==> config.mk <==
export PLATFORM = ihp-sg13g2
export DESIGN_NAME = ddr2pbuf_gen
export DESIGN_NICKNAME = d
export VERILOG_FILES = /design/src/rtl/ddr2pbuf_gen_pkg.sv /design/src/rtl/ddr2pbuf_gen_update_addr_gen.sv /design/src/rtl/ddr2pbuf_gen.sv
export SDC_FILE = /design/constraint.sdc
export NUM_CORES = 1
export LEC_CHECK = 0
export ABC_CLOCK_PERIOD_IN_PS = 1700
export BUFFER_PORTS_ARGS = -buffer_cell sg13g2_buf_1
export CORE_ASPECT_RATIO = 0.6
export CORE_MARGIN = 20
export CORE_UTILIZATION = 50
export CTS_BUF_LIST = sg13g2_buf_2
export CTS_CLUSTER_DIAMETER = 120
export DETAILED_ROUTE_END_ITERATION = 10
export PLACE_DENSITY = 0.77
export SKIP_LAST_GASP = 1
export SLEW_MARGIN = 5
export SYNTH_ARGS = -nofsm -noshare
export SYNTH_HDL_FRONTEND = slang
export SYNTH_HIERARCHICAL = 1
export SYNTH_SLANG_ARGS = --single-unit
==> constraint.sdc <==
create_clock -name clk -period 1.7 [get_ports clk]
set_input_delay 0.17 -clock clk [delete_from_list [all_inputs] [get_ports clk]]
set_output_delay 0.17 -clock clk [all_outputs]
set_load 0.02 [all_outputs]
==> src/rtl/ddr2pbuf_gen_pkg.sv <==
// Shared types and global constants for the DDR-to-pbuf loader.
package ddr2pbuf_gen_pkg;
  localparam int BATCH    = 4;
  localparam int DATA_W   = 8;
  localparam int PBUF_GRP = 4;

  typedef enum logic [1:0] {PB_BCAST, PB_SCATTER, PB_UPDATE, PB_RSVD} pbuf_mode_e;
  typedef enum logic [1:0] {ST_IDLE, ST_RUN, ST_FLUSH} pbuf_state_e;
endpackage

==> src/rtl/ddr2pbuf_gen_update_addr_gen.sv <==
// UPDATE-mode ch/pix/row counter nest (ch innermost) with pbuf address,
// target lane and the flag marking the final beat of the job.
module update_addr_gen #(
  parameter int ADDR_W = 8,
  parameter int GRP    = 4
) (
  input  logic                     clk,
  input  logic                     rst,
  input  logic                     clear,
  input  logic                     advance,
  input  logic [3:0]               ch_num,
  input  logic [3:0]               pix_num,
  input  logic [1:0]               row_num,
  input  logic                     depool,
  output logic [ADDR_W-1:0]        addr,
  output logic [$clog2(GRP)-1:0]   lane,
  output logic                     last
);
  localparam int LW = $clog2(GRP);

  logic [3:0] ch;
  logic [3:0] pix;
  logic [1:0] row;
  logic [4:0] pix_next;
  logic [2:0] row_next;
  logic       ch_wrap;
  logic       pix_wrap;
  logic       row_wrap;
  logic [7:0] raw_addr;

  // Widened sums so an overshoot past the last index is visible as a wrap.
  assign pix_next = {1'b0, pix} + (depool ? 5'd2 : 5'd1);
  assign row_next = {1'b0, row} + (depool ? 3'd2 : 3'd1);
  assign ch_wrap  = (ch == ch_num);
  assign pix_wrap = (pix_next > {1'b0, pix_num});
  assign row_wrap = (row_next > {1'b0, row_num});
  assign last     = ch_wrap && pix_wrap && row_wrap;

  assign raw_addr = {ch, row[1], pix[3:1]};
  assign addr     = ADDR_W'(raw_addr);
  assign lane     = LW'({row[0], pix[0]});

  always_ff @(posedge clk) begin
    if (rst || clear) begin
      ch  <= '0;
      pix <= '0;
      row <= '0;
    end else if (advance) begin
      if (!ch_wrap) begin
        ch <= ch + 4'd1;
      end else begin
        ch <= '0;
        if (pix_wrap) begin
          pix <= '0;
          row <= row_wrap ? 2'd0 : row_next[1:0];
        end else begin
          pix <= pix_next[3:0];
        end
      end
    end
  end
endmodule

==> src/rtl/ddr2pbuf_gen.sv <==
// Parameter-buffer loader: moves DDR beats into the per-PE pbufs in
// BCAST, SCATTER or UPDATE mode with valid/ready flow control.
module ddr2pbuf_gen
  import ddr2pbuf_gen_pkg::*;
#(
  parameter int BUF_DEPTH = 256,
  parameter int ADDR_W    = $clog2(BUF_DEPTH),
  parameter int PE_NUM    = 32,
  parameter int GRP       = ddr2pbuf_gen_pkg::PBUF_GRP,
  parameter int BATCH     = ddr2pbuf_gen_pkg::BATCH,
  parameter int DATA_W    = ddr2pbuf_gen_pkg::DATA_W
) (
  input  logic                          clk,
  input  logic                          rst,
  input  logic                          conf_valid,
  output logic                          conf_ready,
  input  logic [1:0]                    conf_mode,
  input  logic [11:0]                   conf_trans_num,
  input  logic [3:0]                    conf_ch_num,
  input  logic [3:0]                    conf_pix_num,
  input  logic [1:0]                    conf_row_num,
  input  logic                          conf_depool,
  input  logic [PE_NUM-1:0]             conf_mask,
  input  logic [BATCH*DATA_W-1:0]       ddr1_data,
  input  logic                          ddr1_valid,
  output logic                          ddr1_ready,
  input  logic [BATCH*DATA_W-1:0]       ddr2_data,
  input  logic                          ddr2_valid,
  output logic                          ddr2_ready,
  output logic [GRP*BATCH*DATA_W-1:0]   pbuf_wr_data,
  output logic [ADDR_W-1:0]             pbuf_wr_addr,
  output logic [PE_NUM-1:0]             pbuf_wr_en,
  output logic                          done
);
  localparam int DDR_W = BATCH * DATA_W;
  localparam int LW    = $clog2(GRP);

  pbuf_state_e state, state_nxt;
  pbuf_mode_e  mode_q;
  logic [11:0]       trans_q;
  logic [11:0]       beat_q;
  logic [3:0]        ch_q;
  logic [3:0]        pix_q;
  logic [1:0]        row_q;
  logic              depool_q;
  logic [PE_NUM-1:0] mask_q;

  logic              conf_accept;
  logic              run;
  logic              is_upd;
  logic              accept;
  logic              last_beat;
  logic [ADDR_W-1:0] upd_addr;
  logic [LW-1:0]     upd_lane;
  logic              upd_last;

  logic [GRP*DDR_W-1:0] data_nxt;
  logic [ADDR_W-1:0]    addr_nxt;
  logic [PE_NUM-1:0]    en_nxt;

  function automatic logic [PE_NUM-1:0] lane_mask(input logic [LW-1:0] lane);
    logic [PE_NUM-1:0] m;
    m = '0;
    for (int p = 0; p < PE_NUM; p++) m[p] = ((p % GRP) == int'(lane));
    return m;
  endfunction

  assign conf_accept = (state == ST_IDLE) && conf_valid;
  assign run         = (state == ST_RUN);
  assign is_upd      = (mode_q == PB_UPDATE);

  // Each stream's ready looks only at its partner's valid, so UPDATE never
  // consumes one stream without the other.
  assign ddr1_ready = run && is_upd && ddr2_valid;
  assign ddr2_ready = run && (is_upd ? ddr1_valid : 1'b1);
  assign accept     = run && (is_upd ? (ddr1_valid && ddr2_valid) : ddr2_valid);
  assign last_beat  = is_upd ? upd_last : (beat_q == trans_q - 12'd1);

  always_ff @(posedge clk) begin
    if (rst) state <= ST_IDLE;
    else     state <= state_nxt;
  end

  always_comb begin
    state_nxt  = state;
    conf_ready = 1'b0;
    done       = 1'b0;
    case (state)
      ST_IDLE: begin
        conf_ready = 1'b1;
        if (conf_valid) begin
          if (conf_mode == PB_RSVD ||
              (conf_mode != PB_UPDATE && conf_trans_num == 12'd0))
            state_nxt = ST_FLUSH;
          else
            state_nxt = ST_RUN;
        end
      end
      ST_RUN:   if (accept && last_beat) state_nxt = ST_FLUSH;
      ST_FLUSH: begin
        done      = 1'b1;
        state_nxt = ST_IDLE;
      end
      default:  state_nxt = ST_IDLE;
    endcase
  end

  always_ff @(posedge clk) begin
    if (rst) begin
      mode_q   <= PB_BCAST;
      trans_q  <= '0;
      ch_q     <= '0;
      pix_q    <= '0;
      row_q    <= '0;
      depool_q <= 1'b0;
      mask_q   <= '0;
    end else if (conf_accept) begin
      mode_q   <= pbuf_mode_e'(conf_mode);
      trans_q  <= conf_trans_num;
      ch_q     <= conf_ch_num;
      pix_q    <= conf_pix_num;
      row_q    <= conf_row_num;
      depool_q <= conf_depool;
      mask_q   <= conf_mask;
    end
  end

  always_ff @(posedge clk) begin
    if (rst || conf_accept)    beat_q <= '0;
    else if (accept && !is_upd) beat_q <= beat_q + 12'd1;
  end

  update_addr_gen #(.ADDR_W(ADDR_W), .GRP(GRP)) u_upd (
    .clk     (clk),
    .rst     (rst),
    .clear   (conf_accept),
    .advance (accept && is_upd),
    .ch_num  (ch_q),
    .pix_num (pix_q),
    .row_num (row_q),
    .depool  (depool_q),
    .addr    (upd_addr),
    .lane    (upd_lane),
    .last    (upd_last)
  );

  always_comb begin
    data_nxt = {GRP{ddr2_data}};
    addr_nxt = ADDR_W'(32'(beat_q) % 32'(BUF_DEPTH));
    en_nxt   = mask_q;
    case (mode_q)
      PB_SCATTER: begin
        addr_nxt = ADDR_W'((32'(beat_q) >> LW) % 32'(BUF_DEPTH));
        en_nxt   = mask_q & lane_mask(beat_q[LW-1:0]);
      end
      PB_UPDATE: begin
        addr_nxt = upd_addr;
        if (depool_q) begin
          // Depool: ddr2 carries a per-lane, per-element switch mask.
          for (int j = 0; j < GRP; j++)
            for (int i = 0; i < BATCH; i++)
              if (j * BATCH + i < DDR_W && ddr2_data[j*BATCH+i])
                data_nxt[j*DDR_W+i*DATA_W +: DATA_W] = ddr1_data[i*DATA_W +: DATA_W];
              else
                data_nxt[j*DDR_W+i*DATA_W +: DATA_W] = '0;
        end else begin
          data_nxt = {GRP{ddr1_data}};
          en_nxt   = mask_q & lane_mask(upd_lane);
        end
      end
      default: ;
    endcase
  end

  always_ff @(posedge clk) begin
    if (rst) begin
      pbuf_wr_en   <= '0;
      pbuf_wr_addr <= '0;
      pbuf_wr_data <= '0;
    end else if (accept) begin
      pbuf_wr_en   <= en_nxt;
      pbuf_wr_addr <= addr_nxt;
      pbuf_wr_data <= data_nxt;
    end else begin
      pbuf_wr_en   <= '0;
    end
  end
endmodule

Word level (Yosys, flattened, before mapping)
Cells that the tools add are included.

operators by class
  mux-type cells = 35
  reductions and logical operators = 23
  bitwise operators = 3
  $lt $le $gt $ge = 2
  add/sub/neg operators = 5
  equal/unequal tests = 16

operators with widths
  kind                                                 count
  2-to-1 mux 128 bit                                   2
  2-to-1 mux 8 bit                                     16
  AND 32 bit                                           2
  one-hot mux 32 bit (2 select lines)                  1
  2-to-1 mux 32 bit                                    1
  one-hot mux 8 bit (2 select lines)                   1
  adder 12 x 1 -> 12 bit (second input constant)       1
  == test 12 bit                                       1
  logical AND 1 bit                                    12
  logical NOT 12 bit                                   1
  2-to-1 mux 2 bit                                     6
  subtractor 12 x 1 -> 12 bit (second input constant)  1
  == test 2 bit (first input constant)                 4
  2-to-1 mux 4 bit                                     2
  == test 2 bit (second input constant)                3
  logical NOT 2 bit                                    3
  adder 4 x 5 -> 5 bit                                 1
  > comparator 5 x 4 -> 1 bit                          1
  2-to-1 mux 1 bit                                     5
  adder 4 x 1 -> 4 bit (second input constant)         1
  == test 1 x 2 -> 1 bit (first input constant)        2
  == test 2 x 1 -> 1 bit (second input constant)       2
  == test 4 bit                                        1
  != test 2 bit (second input constant)                2
  10 further kinds                                     12

word-level totals
  output and inout port bits = 172
  input bits = 126
  logic and storage cells = 99
  register bits = 249

Longest topological paths before layout
Gate-level depths: netlist of the first run.

  depth in word-level cells = 9
  mapped depth = 12
  depth with buffers taken out = 11

Hierarchy
Netlist of the first run, hierarchy kept.

by module, submodules not included
  module           area each (µm²)  seq. area each (µm²)  cells an instance  instances
  ddr2pbuf_gen     20524.5          11708.3               1194               1
  update_addr_gen  1371.7           489.9                 99                 1

Worst setup path before layout of the first run
No wires, ideal clock.

  kind = reg-to-reg
  start = reg mode_q[0]
  end = reg u_upd.pix[2]
  setup time = 129 ps
  cell stages (with the launch flop) = 11
  buffers on the path = 4
  period minus slack after synthesis = 1568 ps
  required time = 1571 ps
  path slack = 132 ps
  arrival = 1439 ps
  path through = dfrbpq_1 -> buf_4 -> nand2b_1 -> buf_4 -> buf_1 -> nor2_1 -> and2_1 -> and2_1 -> buf_1 -> mux2_2 -> nor3_1

on the way
  cells in the longest elaborated chain, start to end = 5

RTL lines
  element                                 line                                RTL
  start: declaration                      ddr2pbuf_gen.sv:39                  pbuf_mode_e mode_q;
  start signal: assignment                ddr2pbuf_gen.sv:118                 mode_q <= pbuf_mode_e'(conf_mode);
  == test 2 bit *                         ddr2pbuf_gen.sv:70                  assign is_upd = (mode_q == PB_UPDATE);
  2-to-1 mux 1 bit                        ddr2pbuf_gen.sv:76                  assign accept = run && (is_upd ? (ddr1_valid && ddr2_valid) : ddr2_valid);
  logical AND 1 bit                       ddr2pbuf_gen.sv:76
  logical AND 1 bit *                     ddr2pbuf_gen.sv:137                 .advance (accept && is_upd),
  AND reduction 2 bit (no source line) *  --
  end signal: assignment                  ddr2pbuf_gen_update_addr_gen.sv:57  pix <= pix_next[3:0];
  end: declaration                        ddr2pbuf_gen_update_addr_gen.sv:22  logic [3:0] pix;

Mark *: on every way between the ends. The rest lies on a longest branch, timed or not.
A chain may end at the register's enable or synchronous reset.

Worst setup path after layout of the first run
  start = reg depool_q
  end = reg state[0]

on the way
  cells in the longest elaborated chain, start to end = 9
  elaborated cells between the ends (all ways) = 12
  those cells by class = add/sub: 2; order compare: 2; eq/ne: 1; mux: 3; reduce/logical: 4

RTL lines
  element                                    line                                                                    RTL
  start: declaration                         ddr2pbuf_gen.sv:45                                                      logic depool_q;
  start signal: assignment                   ddr2pbuf_gen.sv:123                                                     depool_q <= conf_depool;
  2-to-1 mux 2 bit                           ddr2pbuf_gen_update_addr_gen.sv:32, ddr2pbuf_gen_update_addr_gen.sv:33
  adder 4 x 5 -> 5 bit                       ddr2pbuf_gen_update_addr_gen.sv:32                                      assign pix_next = {1'b0, pix} + (depool ? 5'd2 : 5'd1);
  > comparator 5 x 4 -> 1 bit                ddr2pbuf_gen_update_addr_gen.sv:35                                      assign pix_wrap = (pix_next > {1'b0, pix_num});
  logical AND 1 bit                          ddr2pbuf_gen_update_addr_gen.sv:37                                      assign last = ch_wrap && pix_wrap && row_wrap;
  logical AND 1 bit *                        ddr2pbuf_gen_update_addr_gen.sv:37
  net upd_last                               ddr2pbuf_gen.sv:55                                                      logic upd_last;
  2-to-1 mux 1 bit *                         ddr2pbuf_gen.sv:77                                                      assign last_beat = is_upd ? upd_last : (beat_q == trans_q - 12'd1);
  logical AND 1 bit *                        ddr2pbuf_gen.sv:99                                                      ST_RUN: if (accept && last_beat) state_nxt = ST_FLUSH;
  != test 2 x 1 -> 1 bit (no source line) *  --
  AND reduction 2 bit (no source line) *     --
  end signal: assignment                     ddr2pbuf_gen.sv:81                                                      else state <= state_nxt;
  end: declaration                           ddr2pbuf_gen.sv:38                                                      pbuf_state_e state, state_nxt;

The timed path passes the listed nets; every way through them passes the cells marked *.

==> results of run 1 <==
[cell families after synthesis]
logic type,count (synthesis),share of synthesized area (%)
other,2,0.0663
DFF,249,55.7
muxes,12,1.00
buffers and inverters,253,8.09
xor gates and xnor gates,29,1.92
AOI/OAI and AO/OA,272,14.6
and+or+nand+nor,476,18.6
[sequential cells by signal (all words and copies together), names as in the netlist, 8 cells and up]
| register | count |
|---|---|
| pbuf_wr_data | 128 |
| mask_q | 32 |
| pbuf_wr_en | 32 |
| beat_q | 12 |
| trans_q | 12 |
| pbuf_wr_addr | 8 |
[Yosys cell counts, drive strengths merged, types with 11 or more instances]
library cell,n
nor3,20
dfrbpq,249
mux2,12
a21oi,108
o21ai,30
xor2,16
inv,137
nor2b,11
xnor2,13
nand2b,32
nand2,145
a221oi,131
nand3,144
buf,116
and2,39
nor2,53
[power breakdown]
part	total (mW)	switching (mW)	internal, mW
registers	8.73	0.217	8.51
clock network	1.82	1.32	0.500
logic	2.11	1.32	0.794
total	12.7	2.86	9.81
[worst max path at each step]
| stage | endpoint | cells past startpoint | start | slack, ns |
|---|---|---|---|---|
| 3_3_place_gp | state[0] | 10 | depool_q | -0.02 |
| 3_5_place_dp | state[0] | 10 | u_upd/pix[2] | -0.007 |
| 4_1_cts | state[0] | 10 | depool_q | 0.02 |
| 6_report | state[0] | 12 | depool_q | 0.07 |
| 2_1_floorplan | u_upd/pix[2] | 10 | mode_q[0] | 0.13 |
| 5_1_grt | state[0] | 12 | depool_q | -0.09 |
[area by class of cell]
class / count / share of cell area [%]
inverters: 137 / 2.65
clock inverters: 2 / 0.0839
tie cells: 249 / 6.43
multi-input cells: 789 / 28.2
repair buffers: 559 / 17.9
clock buffers: 41 / 1.32
flip-flops and latches: 249 / 43.4
[metrics by stage]
step / utilization [%] / hold WS [ns] / worst slack, ns / area [um2]
2_1_floorplan: - / 0.255 / 0.132 / 23700
3_3_place_gp: 60.6 / 0.257 / -0.0169 / 26000
3_5_place_dp: 60.6 / 0.260 / -0.00715 / 26000
4_1_cts: 65.3 / 0.00427 / 0.0156 / 28000
5_1_grt: 65.6 / 0.00947 / -0.0919 / 28100
6_report: 65.6 / 0.0550 / 0.0688 / 28100
[cell usage in the layout, fill, tap and decap left out, drive strengths merged]
master,n
buf,498
tiehi,249
dfrbpq,249
nand2,145
nand3,144
inv,139
a221oi,131
a21oi,108
dlygate4sd3,102
nor2,53
and2,39
nand2b,32
o21ai,30
nor3,20
xor2,16
xnor2,13
mux2,12
nor2b,11
nand4,10
or2,7
nor4,7
or4,3
a21o,3
or3,2
nand3b,1
and4,1
and3,1
[layer usage]
metal,share of wire (%),up-vias,routed length [um]
Metal4,4.4,6,2400
Metal3,43,384,23500
Metal5,0.038,-,21
Metal1,-,5871,-
Metal2,53,5284,29200
[critical path, stage by stage, from the launching register on]
cell	delay, ns
dfrbpq_2	0.25
nor2_2	0.09
buf_2	0.10
buf_1	0.07
o21ai_1	0.06
nand3_1	0.08
nand3_1	0.11
a221oi_1	0.24
buf_1	0.13
nand4_1	0.08
and2_1	0.11
nor2b_1	0.07
a21o_1	0.12
[timing repair]
item	4_1_cts	5_1_grt
endpoints found under the setup margin	1	36
setup buffers	5	4
pin swaps	4	5
resized for setup	4	5
endpoints found under the hold margin	182	19
hold buffers	95	7
==> implementation parameters, run 1 <==
Parameter                              Value

Logic synthesis
  Top post-synthesis cells by area ... dfrbpq_1 56%, a221oi_1 8.7%, nand3_1 6.0%
  Distinct cell type count of the synthesized netlist ... 35
  Number of synthesis warnings ... 4
  Share of synthesized area occupied by flip-flops and latches ... 55.7%
  Synthesized cell area ... 21,900 um2
  Fraction of synthesized cell area taken by the top area cell type ... 55.7%
  Main synth FF type ... dfrbpq_1
  Register bit total from synthesis ... 249
  Post-Synthesis Cells ... 1,293
  Area leader, netlist ... dfrbpq_1
  Avg Cell Area, Syn ... 16.9 um2

Timing
  Final Setup Violations ... 0
  Final Max Tran Viols ... 0
  Worst slew slack as a fraction of its limit ... 87.4%
  Final Hold Viols ... 0
  Clock Skews ... 0.0432 ns
  Pin slew with the least headroom to its limit ... 0.317 ns
  Final total negative setup slack ... 0 ns
  Final worst path period share ... 96.0%
  RSZ-0062 raised after global routing ... true
  Timing-limited maximum frequency ... 0.613 GHz
  Tmin final ... 1.63 ns
  Pins over their fanout limit ... 0

Final layout
  Area growth from synthesis to final layout ... 28.4%
  Non-filler instance count after layout ... 2,026
  Total Nets Final ... 2,152
  Share of cells above drive strength 1 ... 3.65%
  Sequential Area ... 12,200 um2
  Layout fillers ... 2,181
  Area taken by multi-input logic gates ... 7930 um2
  Number of antenna cells inserted ... 0

Global routing
  Fraction of Metal2 tracks used by global routing ... 28.6%
  Total grt overflow ... 0
  Global-route track usage on Metal4 ... 0.428%
  Metal3 demand-to-capacity share in global routing ... 17.7%
  Overall fraction of global-route tracks in use ... 11.4%
  Number of global-route vias before repair ... 11,821
  Most congested layer reported by global routing ... Metal2
  Pin count of the biggest net entering global routing ... 9
  Antenna violations before repair ... 1
  Global-route wire length before repair ... 84,600 um

Critical path
  CP Capture Type ... flop
  Required @ worst endpoint ... 2.05 ns
  Critical path fanouts, max ... 5
  Worst setup path class ... reg2reg
  R2r endpoint ... state[0]
  CP Data Arrival Time ... 1.98 ns
  RR Startpoint ... depool_q
  Logic depth of the worst register-to-register path ... 12
  Sort of element at the start of the critical path ... flop
  Setup slack of the worst register-to-register path ... 0.07 ns

Worst hold path
  Worst hold stages ... 3
  Class of the most critical hold timing path ... in2reg
  Hold Path Origin ... ddr2_data[26]
  End point of the worst hold path ... pbuf_wr_data[26]

Power and ir drop
  P_leak ... 1040 nW
  VDD IR max ... 0.00477 V
  Total power after layout ... 12.7 mW
  Pwr dens ... 451 nW/um2

Place
  Port-buffer cells ... 297
  Post-placement cell count ... 1,872
  Post-detailed-placement half-perimeter wirelength ... 43,600 um
  GP Congestion ... 0.552

Routing
  Number of DRC violations after detailed routing ... 0
  Via density per instance ... 5.70
  Initial DRT Pass Iterations ... 5
  DRC violation total after the first TritonRoute iteration ... 687
  Routed Wire Length ... 55,100 um
  Via count ... 11,545
  Post-DR wirelength/cell ... 27.2 um
  Remaining antenna violation count ... 0

Floorplan
  Floorplan die width ... 310 um
  Well-tap cell count ... 0
  Die Height ... 202 um
  Area of the die ... 62,700 um2
  Initial standard-cell utilization of the core ... 51.1%
  Core ar. ... 42,800 um2
  Number of core rows ... 42
  Number of top-level pins ... 298

CTS
  Buffers from clock root to sink, at most ... 3
  CTS HTree Levels ... 3
  Num CTS Buffers ... 41
  Clock root buffer ... buf_2
  TritonCTS clock tree ... done
  Total clock sinks ... 249
  Clock-pin transition on the worst setup and hold timing paths ... 0.11 ns
  Clock latency reported for the late side of the worst-skew pair ... 0.47 ns

Flow run
  Count of max-cap constraint violations ... 0

Outcome
  Result of the run ... complete, no violations
(Power assumes the default switching activity.)
==> run 2, diff against run 1 <==
Settings changed: ABC_CLOCK_PERIOD_IN_PS 1700 to 1500, CORE_UTILIZATION 50 to 45, CTS_BUF_LIST sg13g2_buf_2 to sg13g2_buf_4 sg13g2_buf_8 sg13g2_buf_16, PLACE_DENSITY 0.77 to 0.73.
Clock period 1.7 ns to 1.5 ns, I/O delays scaled along.
==> run 2 against run 1 <==
Compared with the run above:
- the flow now finishes with violations (negative setup slack)
- count of clock-buffer cells in the layout rose by 1
- maximum frequency rose by 8.6%
- first-iteration DRC count fell by 2.5%
- die area rose by 9.3%
- sequential share of layout area fell by 0.51 points
- critical path depth fell by 2
- via count fell by 4.0%
- non-clock buffer count fell by 56
- sequential power rose by 16%
- wire length fell by 0.76%
- combinational power rose by 9.5%
- final cell count fell by 2.8%
- largest power group unchanged
- highest routed layer is now Metal4
==> implementation parameters, run 2 (same netlist as run 1, synthesis figures left out) <==
Parameter                              Value

CTS
  Total clock sinks ... 249
  Clock-pin transition on the worst setup and hold timing paths ... 0.03 ns
  TritonCTS clock tree ... done
  Number of hold buffers added after CTS ... 0
  Num CTS Buffers ... 41
  CTS HTree Levels ... 3
  Clock root buffer ... buf_16
  Clock latency reported for the late side of the worst-skew pair ... 0.26 ns
  Buffers from clock root to sink, at most ... 3

Final layout
  Largest reg by FF count ... pbuf_wr_data
  Number of flip-flops under the largest register name ... 128
  Area growth from synthesis to final layout ... 29.9%
  Leading registers by flop count ... pbuf_wr_data x128, mask_q x32, pbuf_wr_en x32
  Commonest cells after routing, fill and taps aside ... 464 x buf_1, 249 x tiehi, 244 x dfrbpq_1
  Total Nets Final ... 2,096
  Leading cell type in the layout, fill and taps excluded ... buf_1
  Layout fillers ... 2,563
  Number of antenna cells inserted ... 0
  Utilization after layout ... 60.2%
  Finished Cell Area ... 28,500 um2
  Share of cells above drive strength 1 ... 5.48%

Routing
  Number of DRC violations after detailed routing ... 0
  Via density per instance ... 5.63
  Routed Wire Length ... 54,700 um
  DRC violation total after the first TritonRoute iteration ... 670
  Via count ... 11,084
  Initial DRT Pass Iterations ... 4
  Post-DR wirelength/cell ... 27.8 um
  Remaining antenna violation count ... 0

Global routing
  Pin count of the biggest net entering global routing ... 9
  Number of global-route vias before repair ... 11,540
  Total grt overflow ... 0
  Antenna violations before repair ... 0
  Global-route wire length before repair ... 83,500 um
  Overall fraction of global-route tracks in use ... 10.3%

Place
  Post-detailed-placement half-perimeter wirelength ... 45,000 um
  GP Congestion ... 0.548
  Port-buffer cells ... 297
  Post-Place Cell Area ... 26,400 um2

Floorplan
  Number of core rows ... 44
  Initial standard-cell utilization of the core ... 46.3%
  Floorplan die width ... 325 um
  Core ar. ... 47,300 um2
  Area of the die ... 68,500 um2
  Well-tap cell count ... 0
  Die Height ... 211 um
  Number of top-level pins ... 298

Critical path
  CP Capture Type ... flop
  Setup slack of the worst register-to-register path ... -0.002 ns
  Required @ worst endpoint ... 1.64 ns
  Worst setup path class ... reg2reg
  Critical path fanouts, max ... 4
  Sort of element at the start of the critical path ... flop
  CP Data Arrival Time ... 1.64 ns

Timing
  Timing-limited maximum frequency ... 0.666 GHz
  Tmin final ... 1.50 ns
  Pin slew with the least headroom to its limit ... 0.361 ns
  Final Hold Viols ... 0
  Clock Skews ... 0.00616 ns
  Pins over their fanout limit ... 0
  Final Setup Violations ... 1
  RSZ-0062 raised after global routing ... true
  Worst Setup Slack, final ... -0.00171 ns
  Worst slew slack as a fraction of its limit ... 85.6%
  Final Max Tran Viols ... 0
  Final worst path period share ... 100%
  Final total negative setup slack ... -0.00171 ns

Flow run
  Count of max-cap constraint violations ... 0

Power and ir drop
  Combinational Power Share ... 12.5%
  Power share of the clock group ... 33.1%
  P_leak ... 1300 nW
  Switching power ... 3.77 mW
  Pwr dens ... 650 nW/um2
  VDD IR max ... 0.0130 V
  Seq pwr share ... 54.4%
  Int Pwr ... 14.7 mW
  Sw frac ... 20.4%

Worst hold path
  Class of the most critical hold timing path ... in2reg

Outcome
  Result of the run ... finished, violations left
  Violated checks ... negative setup slack
[run 2: cell types whose count changed in the layout (fill, tap and decap cells not counted), sizes merged]
cell and change:
buf +47, dlygate4sd3 -102, inv -1
[run 2: final timing paths]
path,start,endpoint,depth (start not counted)
max,u_upd/pix[2],state[0],10
min,conf_mask[0],mask_q[0],3
max reg2reg,u_upd/pix[2],state[0],10
min reg2reg,mask_q[3],pbuf_wr_en[3],1
[run 2: final cells by class]
cell class              instances  area, um2  share of cell area [%]
clock buffers                  42       1910                    6.70
clock inverters                 1       5.44                  0.0191
multi-input cells             789       7960                    28.0
inverters                     137        748                    2.63
repair buffers                503       3820                    13.4
tie cells                     249       1810                    6.35
flip-flops and latches        249      12200                    42.9
[run 2: repair_timing]
action	CTS	global route
resized for setup	8	19
pin swaps	9	7
setup buffers	12	3
endpoints found under the setup margin	14	132
[run 2: power by group through the flow]
stage / Clock, mW / Sequential [mW] / Combinational, mW
after detailed placement: 0 / 10.1 / 2.27
after floorplan: 0 / 10.3 / 1.18
final: 6.11 / 10.1 / 2.31
after global routing: 6.43 / 10.1 / 2.56
after CTS: 6.17 / 10.1 / 2.29
after global placement: 0 / 10.1 / 2.22
[run 2: per-stage QoR]
| stage | setup slack [ns] | hold WS (ns) | instances | power (mW) |
|---|---|---|---|---|
| 2_1_floorplan | 0.0114 | 0.255 | 1540 | 11.5 |
| 6_report | -0.00171 | 0.0604 | 1970 | 18.5 |
| 4_1_cts | -0.0204 | 0.0197 | 1969 | 18.5 |
| 3_3_place_gp | -0.0386 | 0.257 | 1912 | 12.3 |
| 3_5_place_dp | -0.128 | 0.261 | 1914 | 12.4 |
| 5_1_grt | -0.149 | 0.0229 | 1970 | 19.1 |
[run 2: worst max-delay path: stages (launching register included)]
cell,delay [ns]
dfrbpq_2,0.19
nand2b_2,0.10
o21ai_1,0.05
a221oi_1,0.19
nand3_1,0.16
a221oi_1,0.17
buf_2,0.12
nand4_1,0.11
and2_1,0.11
nor2b_1,0.07
a21o_1,0.11
[run 2: per-layer routing]
layer / vias up / part of all wire [%] / track usage (%) / wire (um)
Metal1: 5782 / - / - / -
Metal2: 5008 / 53 / 25.5 / 28900
Metal3: 294 / 44 / 16.5 / 24000
Metal4: 0 / 3.3 / 0.389 / 1820
Metal5: - / 0 / 0 / 0
